===== config.mk =====
export PLATFORM = asap7
export DESIGN_NAME = udp_pack
export DESIGN_NICKNAME = d
export VERILOG_FILES = /design/src/rtl/udp_pack.sv
export SDC_FILE = /design/constraint.sdc
export NUM_CORES = 1
export LEC_CHECK = 0
export BUFFER_PORTS_ARGS = -buffer_cell BUFx4_ASAP7_75t_R
export CAP_MARGIN = 10
export CORE_UTILIZATION = 40
export CORNER = TC
export DETAILED_ROUTE_END_ITERATION = 7
export PLACE_DENSITY = 0.66
export SETUP_SLACK_MARGIN = 5.0
export SLEW_MARGIN = 15
export SYNTH_ARGS = -nofsm -noshare
export SYNTH_HDL_FRONTEND = slang
export SYNTH_SLANG_ARGS = --single-unit

===== constraint.sdc =====
# times in ps, capacitances in fF
create_clock -name tx_clk -period 255 [get_ports tx_clk]
set_input_delay 38.25 -clock tx_clk [delete_from_list [all_inputs] [get_ports tx_clk]]
set_output_delay 38.25 -clock tx_clk [all_outputs]
set_load 1 [all_outputs]

===== src/rtl/udp_pack.sv =====
`default_nettype none
// ============================================================================
// udp_pack : UDP transmit encapsulator, 8-byte header then payload, zero csum
// Revision : 1.0
// ============================================================================
module udp_pack #(
  parameter int unsigned MAX_LEN = 1472
) (
  input  logic        tx_clk,
  input  logic        rst,
  input  logic [31:0] src_ip_addr,
  input  logic [31:0] des_ip_addr,
  input  logic [15:0] src_port,
  input  logic [15:0] des_port,
  input  logic        udp_tx_req,
  input  logic [10:0] udp_tx_len,
  output logic        udp_tx_ack,
  output logic        udp_tx_err,
  input  logic        udp_dat_vld,
  input  logic [7:0]  udp_dat,
  output logic        udp_dat_rdy,
  output logic [31:0] trans_src_ip,
  output logic [31:0] trans_des_ip,
  output logic [7:0]  trans_prot_type,
  output logic [15:0] trans_pkt_len,
  output logic        trans_pkt_start,
  output logic        trans_pkt_en,
  output logic [7:0]  trans_pkt_dat,
  output logic        trans_pkt_end,
  input  logic        trans_pkt_rdy
);

  localparam logic [1:0]  S_IDLE    = 2'd0;
  localparam logic [1:0]  S_HEAD    = 2'd1;
  localparam logic [1:0]  S_DATA    = 2'd2;
  localparam logic [1:0]  S_DONE    = 2'd3;
  localparam logic [10:0] C_MAX_LEN = 11'(MAX_LEN);

  logic [1:0]  state_q, state_d;
  logic [10:0] byte_cnt_q, byte_cnt_d;
  logic [10:0] pay_len_q, pay_len_d;
  logic [15:0] pkt_len_q, pkt_len_d;
  logic [31:0] src_ip_q, src_ip_d;
  logic [31:0] des_ip_q, des_ip_d;
  logic [15:0] src_port_q, src_port_d;
  logic [15:0] des_port_q, des_port_d;
  logic        tx_ack_q, tx_ack_d;
  logic        tx_err_q, tx_err_d;
  logic        pkt_en_q, pkt_en_d;
  logic        pkt_start_q, pkt_start_d;
  logic        pkt_end_q, pkt_end_d;
  logic [7:0]  pkt_dat_q, pkt_dat_d;
  logic        load;
  logic [7:0]  head_byte;

  // Output byte register may take a new value when empty or being drained.
  assign load = !pkt_en_q || trans_pkt_rdy;

  always_comb begin
    head_byte = 8'h00;
    case (byte_cnt_q[2:0])
      3'd0:    head_byte = src_port_q[15:8];
      3'd1:    head_byte = src_port_q[7:0];
      3'd2:    head_byte = des_port_q[15:8];
      3'd3:    head_byte = des_port_q[7:0];
      3'd4:    head_byte = pkt_len_q[15:8];
      3'd5:    head_byte = pkt_len_q[7:0];
      default: head_byte = 8'h00;
    endcase
  end

  always_ff @(posedge tx_clk) begin
    if (rst) begin
      state_q     <= S_IDLE;
      byte_cnt_q  <= 11'd0;
      pay_len_q   <= 11'd0;
      pkt_len_q   <= 16'd0;
      src_ip_q    <= 32'd0;
      des_ip_q    <= 32'd0;
      src_port_q  <= 16'd0;
      des_port_q  <= 16'd0;
      tx_ack_q    <= 1'b0;
      tx_err_q    <= 1'b0;
      pkt_en_q    <= 1'b0;
      pkt_start_q <= 1'b0;
      pkt_end_q   <= 1'b0;
      pkt_dat_q   <= 8'd0;
    end else begin
      state_q     <= state_d;
      byte_cnt_q  <= byte_cnt_d;
      pay_len_q   <= pay_len_d;
      pkt_len_q   <= pkt_len_d;
      src_ip_q    <= src_ip_d;
      des_ip_q    <= des_ip_d;
      src_port_q  <= src_port_d;
      des_port_q  <= des_port_d;
      tx_ack_q    <= tx_ack_d;
      tx_err_q    <= tx_err_d;
      pkt_en_q    <= pkt_en_d;
      pkt_start_q <= pkt_start_d;
      pkt_end_q   <= pkt_end_d;
      pkt_dat_q   <= pkt_dat_d;
    end
  end

  always_comb begin
    state_d     = state_q;
    byte_cnt_d  = byte_cnt_q;
    pay_len_d   = pay_len_q;
    pkt_len_d   = pkt_len_q;
    src_ip_d    = src_ip_q;
    des_ip_d    = des_ip_q;
    src_port_d  = src_port_q;
    des_port_d  = des_port_q;
    tx_ack_d    = 1'b0;
    tx_err_d    = 1'b0;
    pkt_en_d    = pkt_en_q;
    pkt_start_d = pkt_start_q;
    pkt_end_d   = pkt_end_q;
    pkt_dat_d   = pkt_dat_q;
    case (state_q)
      S_IDLE: begin
        if (load) begin
          pkt_en_d    = 1'b0;
          pkt_start_d = 1'b0;
          pkt_end_d   = 1'b0;
        end
        if (udp_tx_req) begin
          if (udp_tx_len <= C_MAX_LEN) begin
            src_ip_d   = src_ip_addr;
            des_ip_d   = des_ip_addr;
            src_port_d = src_port;
            des_port_d = des_port;
            pay_len_d  = udp_tx_len;
            pkt_len_d  = {5'd0, udp_tx_len} + 16'd8;
            byte_cnt_d = 11'd0;
            tx_ack_d   = 1'b1;
            state_d    = S_HEAD;
          end else begin
            tx_err_d = 1'b1;
          end
        end
      end
      S_HEAD: begin
        if (load) begin
          pkt_en_d    = 1'b1;
          pkt_dat_d   = head_byte;
          pkt_start_d = (byte_cnt_q == 11'd0);
          pkt_end_d   = (byte_cnt_q == 11'd7) && (pay_len_q == 11'd0);
          if (byte_cnt_q == 11'd7) begin
            byte_cnt_d = 11'd0;
            state_d    = (pay_len_q == 11'd0) ? S_DONE : S_DATA;
          end else begin
            byte_cnt_d = byte_cnt_q + 11'd1;
          end
        end
      end
      S_DATA: begin
        if (load) begin
          pkt_start_d = 1'b0;
          if (udp_dat_vld) begin
            pkt_en_d   = 1'b1;
            pkt_dat_d  = udp_dat;
            pkt_end_d  = (byte_cnt_q == pay_len_q - 11'd1);
            byte_cnt_d = byte_cnt_q + 11'd1;
            if (byte_cnt_q == pay_len_q - 11'd1) begin
              state_d = S_DONE;
            end
          end else begin
            // Source gap: stall rather than pad.
            pkt_en_d  = 1'b0;
            pkt_end_d = 1'b0;
          end
        end
      end
      S_DONE: begin
        if (load) begin
          pkt_en_d    = 1'b0;
          pkt_start_d = 1'b0;
          pkt_end_d   = 1'b0;
          byte_cnt_d  = 11'd0;
          state_d     = S_IDLE;
        end
      end
      default: state_d = S_IDLE;
    endcase
  end

  always_comb begin
    udp_dat_rdy = (state_q == S_DATA) && load;
  end

  assign udp_tx_ack      = tx_ack_q;
  assign udp_tx_err      = tx_err_q;
  assign trans_src_ip    = src_ip_q;
  assign trans_des_ip    = des_ip_q;
  assign trans_prot_type = 8'h11;
  assign trans_pkt_len   = pkt_len_q;
  assign trans_pkt_start = pkt_start_q;
  assign trans_pkt_en    = pkt_en_q;
  assign trans_pkt_dat   = pkt_dat_q;
  assign trans_pkt_end   = pkt_end_q;

endmodule
`default_nettype wire


==> results.yml, run 1 <==
status:
  outcome: "finished, violations left"
  violations: "negative setup slack"
power_and_ir_drop:
  p_leak_nw: 159
  vdd_drop_max_uv: 5760
  p_sw_w: 0.000613
  swShare_pct: 29.0
  finalPower_w: 0.00211
  p_clk_share_pct: 33.1
  seq_power_share_pct: 37.1
  p_comb_share_pct: 29.7
  p_int_w: 0.00150
  p_per_area_nw_per_um2: 13900
detailed_routing:
  drtAntennaViolNets: 0
  drc: 0
  avgRoutedWirePerCell_microns: 2.09
  vias: 8615
  drt-total-wl_microns: 2690
  drt_pass1_iterations: 4
  drt_iter0_markers: 213
  viasPerCell: 6.67
floorplanning:
  start_util_pct: 40.4
  fp.coreArea_sq_um: 246
  die_w_microns: 17.8
  die_area_sq_um: 315
  ios: 222
  die_h_microns: 17.8
  rows: 58
grt:
  grt_max_degree: 66
  grt_pass1_wl_microns: 4140
  overflow: 0
  track_usage_pct: 10.2
  first_global_vias: 8248
sta:
  rsz0062_at_grt: "true"
  period_share_pct: 108
  max-slew-margin-rel_pct: 66.2
  tns_ps: -931
  setup_slack_ps: -21.0
  hold_viol: 0
  fmax_mhz: 3620
  tightest_slew_ps: 108
  period_needed_ps: 276
  slew_violations: 0
  clock_skew_ps: 5.91
  setup_viol: 117
worst_setup_path:
  cp-end-kind: "flip-flop"
  cp_max_fo: 7
  startpoint: "state_q[1]"
  rrSetupSlack_ps: -21
  start_kind: "flip-flop"
  cp.required_ps: 324
  cp_slowest_cell: "DFFHQNx1"
  rr_worst_depth: 6
  reg2reg_from: "state_q[1]"
  path_class: "flip-flop to flip-flop"
  r2r-end: "byte_cnt_q[9]"
  crit_chain: "AND4x2 > AOI22x1 > BUFx3 > OR3x1 > NAND2x1 > OA211x2"
  max_stage_delay_ps: 72
  worstPathArrival_ps: 345
placement:
  place_congestion: 0.564
  io_buffers: 209
  hpwl_microns: 1860
  place_ws_ps: -33.7
yosys:
  synth_area_leaders: "DFFHQNx1, OA211x2, AO21x1"
  synth_comb_area_leader: "compound AO/OA/AOI/OAI gates"
  synth_top_area_share_pct: 41.7
  synthXorXnorAreaFrac_pct: 4.37
  yosys.cell_types.count: 37
  synthTopCellsByCount: "DFFHQNx1, OA211x2, INVx1, AO21x1, NAND2x1"
  synth_area_sq_um: 99.3
  synth-seq-area-share_pct: 41.7
  synth-simple-area-share_pct: 13.9
  synthArstFlopShare_pct: 0
  yosys.area.top_type: "DFFHQNx1"
  yosysMostFrequentCell: "DFFHQNx1"
  ys.flop_type: "DFFHQNx1"
  synthesis.instances: 773
  ys_ff_latch: 142
  synth_compound_area_share_pct: 28.9
  synth-warning-count: 1
  synth_fa_ha_area_share_pct: 0
  avgSynthCellArea_sq_um: 0.129
clocking:
  path_clk_slew_ps: 18
  max-clock-path-buffers: 2
  cts_buffers: 17
  cts_sinks: 142
  cts_root_buffer: "BUFx4"
  cts_max_level: 4
  clk_latency_ps: 85
  cts_tree: "built"
layout:
  diodes: 0
  final_nets: 1282
  drive_gt1_share_pct: 59.6
  final_core_util_pct: 61.6
  syn_to_final_growth_pct: 52.7
min_path:
  hold_path_end: "udp_tx_err"
  hp-start: "udp_tx_len[9]"
  hold_class: "input port to flip-flop"
  hold_path_depth: 3
flow_run:
  cap_violations: 0
## cell families (layout without fill, tap and decap cells)
kind of cell | after synthesis | count (layout)
AO/OA/AOI/OAI | 266 | 267
XOR/XNOR | 27 | 27
buffers and inverters | 187 | 578
flip-flops | 142 | 142
other | 2 | 12
AND/OR/NAND/NOR | 149 | 149
## per-stage QoR
step,cells,hold slack (ps),area (sq um)
after floorplan,783,49.1,99.9
after global placement,1116,65.5,127
after detailed placement,1116,66.6,127
after CTS,1283,3.22,150
after global routing,1291,0.0991,152
final,1291,5.47,152
## critical path: cells and delay by family, from the launching register on
kind	cells	cell delay (ps)
compound gates	2	50
buf+inv	1	30
flops	1	72
simple gates	3	105
## layout make-up
| cell class | count | area, sq um |
|---|---|---|
| Fill cell | 1191 | 94.4 |
| Multi-Input combinational cell | 443 | 48.4 |
| Timing Repair Buffer | 435 | 45.7 |
| Sequential cell | 142 | 41.4 |
| Inverter | 111 | 4.99 |
| Clock buffer | 18 | 3.81 |
| Clock inverter | 14 | 3.40 |
| Tap cell | 116 | 3.38 |
| Tie cell | 12 | 0.525 |
## timing repair
action | in CTS | in global routing
gates cloned | 16 | 5
setup endpoints to repair | 122 | 132
setup buffers | 18 | 5
hold buffers | 101 | 0
pin swaps | 36 | 15
gates resized for setup | 92 | 31
hold endpoints to repair | 105 | 0
## registers in the layout (all words and copies together) (netlist names), 2 cells and up
signal and flops:
trans_pkt_len 9, state_q 2, byte_cnt_q 11, des_port_q 16, trans_des_ip 32, trans_src_ip 32
src_port_q 16, pay_len_q 11, trans_pkt_dat 8
## power by group through the flow
stage                     logic (W)  registers [W]  clock network (W)
after detailed placement   0.000507       0.000806                  0
after floorplan            0.000336       0.000801                  0
after global placement     0.000505       0.000806                  0
after CTS                  0.000609       0.000784           0.000705
final                      0.000629       0.000785           0.000700
after global routing       0.000654       0.000787           0.000724
## cells in the final DEF, fill, tap and decap left out, drive strengths merged
cell type	n
OR3	16
DFFHQN	142
AO221	2
AND4	12
OA21	20
INV	117
TIELO	10
NOR2	8
AOI221	1
OA211	130
AOI22	1
NAND3	1
OA22	4
OR2	2
OR4	14
AND2	13
OAI22	4
AND3	17
AOI211	1
AO22	2
XNOR2	17
AOI21	7
AND5	3
TIEHI	2
AO21	88
XOR2	10
AO32	1
CKINVDC	8
BUF	453
NAND2	63
OAI21	6
## routing by layer
| layer | GRT usage (%) | routed length [microns] | share of wire [%] |
|---|---|---|---|
| M7 | 0 | 0 | 0 |
| M6 | 0 | 4 | 0.15 |
| M5 | 3.63 | 138 | 5.1 |
| M4 | 4.28 | 268 | 10 |
| M3 | 19.8 | 1260 | 47 |
| M2 | 22.2 | 1020 | 38 |
## worst max-delay path by stage
stage	endpoint	slack [ps]
3_3_place_gp	byte_cnt_q[4]	-33
6_report	byte_cnt_q[9]	-21
5_1_grt	src_port_q[11]	-28
2_1_floorplan	state_q[0]	-18
4_1_cts	udp_dat_rdy	-21
3_5_place_dp	byte_cnt_q[4]	-34
Note: power is estimated with default switching activity, not from simulation.
==> run 2: changes to the inputs <==
- ABC_AREA: default -> 1
- CORE_UTILIZATION: 40 -> 45
- PLACE_DENSITY: 0.66 -> 0.73
==> run 2 against run 1 <==
Compared with the run above: the flow still finishes with violations (negative setup slack); flip-flop and latch count unchanged; clock-buffer cell count increased by 4; clock skew shrank 0.58 ps; non-clock buffer count rose by 27; critical path type unchanged; largest cell class unchanged.
==> results.yml, run 2 <==
clocking:
  cts_root_buffer: "BUFx4"
  clk_latency_ps: 84
  max-clock-path-buffers: 2
  cts_tree: "built"
  path_clk_slew_ps: 17
  cts_max_level: 4
  cts_buffers: 17
  cts_sinks: 142
status:
  outcome: "finished, violations left"
  violations: "negative setup slack"
yosys:
  ys.flop_type: "DFFHQNx1"
  ys_ff_latch: 142
  synth_top_area_share_pct: 41.1
  synthTopCellsByCount: "OA21x2, DFFHQNx1, INVx1, NAND2x1, BUFx2"
  yosysMostFrequentCell: "OA21x2"
  yosys.area.top_type: "DFFHQNx1"
  synth_area_leaders: "DFFHQNx1, OA21x2, INVx1"
  synth-warning-count: 1
  synth-seq-area-share_pct: 41.1
  avgSynthCellArea_sq_um: 0.124
  yosys.cell_types.count: 38
  synth_area_sq_um: 101
  synthArstFlopShare_pct: 0
  synthesis.instances: 814
sta:
  slew_violations: 0
  period_share_pct: 113
  max-slew-margin-rel_pct: 73.6
  setup_viol: 54
  hold_viol: 0
  rsz0062_at_grt: "true"
  fmax_mhz: 3480
  period_needed_ps: 287
  tightest_slew_ps: 84.4
  tns_ps: -261
  clock_skew_ps: 5.33
  setup_slack_ps: -32.3
placement:
  io_buffers: 209
  hpwl_microns: 1840
  place_congestion: 0.581
  placed_area_sq_um: 131
worst_setup_path:
  worstPathArrival_ps: 362
  path_class: "flip-flop to flip-flop"
  cp_max_fo: 4
  rr_worst_depth: 10
  cp-end-kind: "flip-flop"
  cp.required_ps: 330
  start_kind: "flip-flop"
layout:
  fin_area_sq_um: 157
  final_common_cell: "BUFx4"
  multi_input_area_sq_um: 49.7
  final_cell_mix: "BUFx4, OA21x2, DFFHQNx1, INVx1, BUFx2"
  diodes: 0
  seqCellArea_sq_um: 41.4
  drive_gt1_share_pct: 62.1
  final_nets: 1364
  syn_to_final_growth_pct: 56.0
  num-fill-cells: 1017
detailed_routing:
  drc: 0
  drt_pass1_iterations: 4
  vias: 8692
  drt-total-wl_microns: 2700
  drtAntennaViolNets: 0
  viasPerCell: 6.36
  drt_iter0_markers: 144
  avgRoutedWirePerCell_microns: 1.98
power_and_ir_drop:
  swShare_pct: 31.9
  p_comb_share_pct: 47.9
  p_leak_nw: 168
  vdd_drop_max_uv: 7700
  p_sw_w: 0.00107
  p_int_w: 0.00228
  seq_power_share_pct: 28.8
  p_clk_share_pct: 23.3
  p_per_area_nw_per_um2: 21300
grt:
  grt_max_degree: 55
  first_global_vias: 8214
  overflow: 0
  grt_pass1_wl_microns: 3940
  track_usage_pct: 10.7
min_path:
  hold_class: "input port to flip-flop"
  hold_path_depth: 4
floorplanning:
  die_h_microns: 17.0
  die_area_sq_um: 288
  rows: 55
  start_util_pct: 45.5
  fp.coreArea_sq_um: 221
  die_w_microns: 17.0
  ios: 222
flow_run:
  cap_violations: 0
==> run 2: changes by cell type in the layout (fill, tap and decap cells not counted), sizes merged, moves of 8 or more <==
cell / change
NAND2: +9
OR4: -12
INV: +37
AND4: -9
XNOR2: -14
OA211: -100
AOI21: +10
AO21: -73
NOR2: +24
OAI21: +8
BUF: +31
OA21: +157
==> run 2: power groups by stage <==
stage / clock network, W / logic, W / registers (W)
after floorplan: 0 / 0.000852 / 0.000986
after global placement: 0 / 0.00126 / 0.000987
after detailed placement: 0 / 0.00127 / 0.000988
after CTS: 0.000784 / 0.00142 / 0.000964
after global routing: 0.000804 / 0.00166 / 0.000970
final: 0.000779 / 0.00161 / 0.000965
==> run 2: timing repair <==
item	4_1_cts	5_1_grt
hold endpoints to repair	104	2
setup endpoints to repair	73	132
hold buffers	104	2
cloned	2	19
gates resized for setup	51	68
setup buffers	20	12
pin swaps	17	63
==> run 2: logic make-up (layout without fill, tap and decap cells) <==
group	count (synthesis)	count (layout)	synth area share (%)
compound gates	272	272	29.2
buf+inv	208	641	11.1
simple gates	177	177	16.5
flops	142	142	41.1
xor+xnor	13	13	2.10
other cells	2	12	0.0869
==> run 2: worst max-delay path, cell delays in order (launching register included) <==
cell and delay [ps]:
DFFHQNx1 62, NAND2x2 24, NOR2x2 25, NAND2x2 22
NOR2x1 14, NAND2x1 23, XOR2x1 30, XOR2x1 30
NOR3x1 21, OAI21x1 16, AOI21x1 10
==> run 2: final timing paths <==
check	from	end	slack [ps]
worst min-delay path	udp_dat[0]	trans_pkt_dat[0]	6
worst max-delay path	pay_len_q[2]	trans_pkt_end	-32
worst min register to register	trans_pkt_len[11]	trans_pkt_len[11]	66
worst max register to register	pay_len_q[2]	trans_pkt_end	-32
==> run 2: cell type report <==
type,count,share of cell area [%]
multi-input cells,462,31.6
repair buffers,462,30.6
flip-flops and latches,142,26.4
inverters,145,4.42
clock buffers,22,3.33
well taps,110,2.04
clock inverters,10,1.17
tie cells,12,0.334
repair inverters,2,0.139
==> run 2: metal layers <==
metal	routed length [microns]	up-vias	GRT usage [%]
M6	0	0	0
M2	959	4505	22.7
M4	343	120	5.32
M5	104	0	3.29
M3	1300	583	21.2
M7	0	-	0
M1	-	3484	-
==> run 2: stage by stage <==
step                total power, W  instances  setup slack, ps  util [%]  hold WS (ps)
finish                     0.00335       1367            -32.3      71.0          5.81
global route               0.00344       1367            -41.8      71.0          3.62
CTS                        0.00317       1335            -29.8      68.0         0.185
detailed placement         0.00225       1177            -35.7      59.4          65.5
global placement           0.00225       1177            -35.1      59.4          65.3
floorplan                  0.00184        824            -45.3         -          38.0
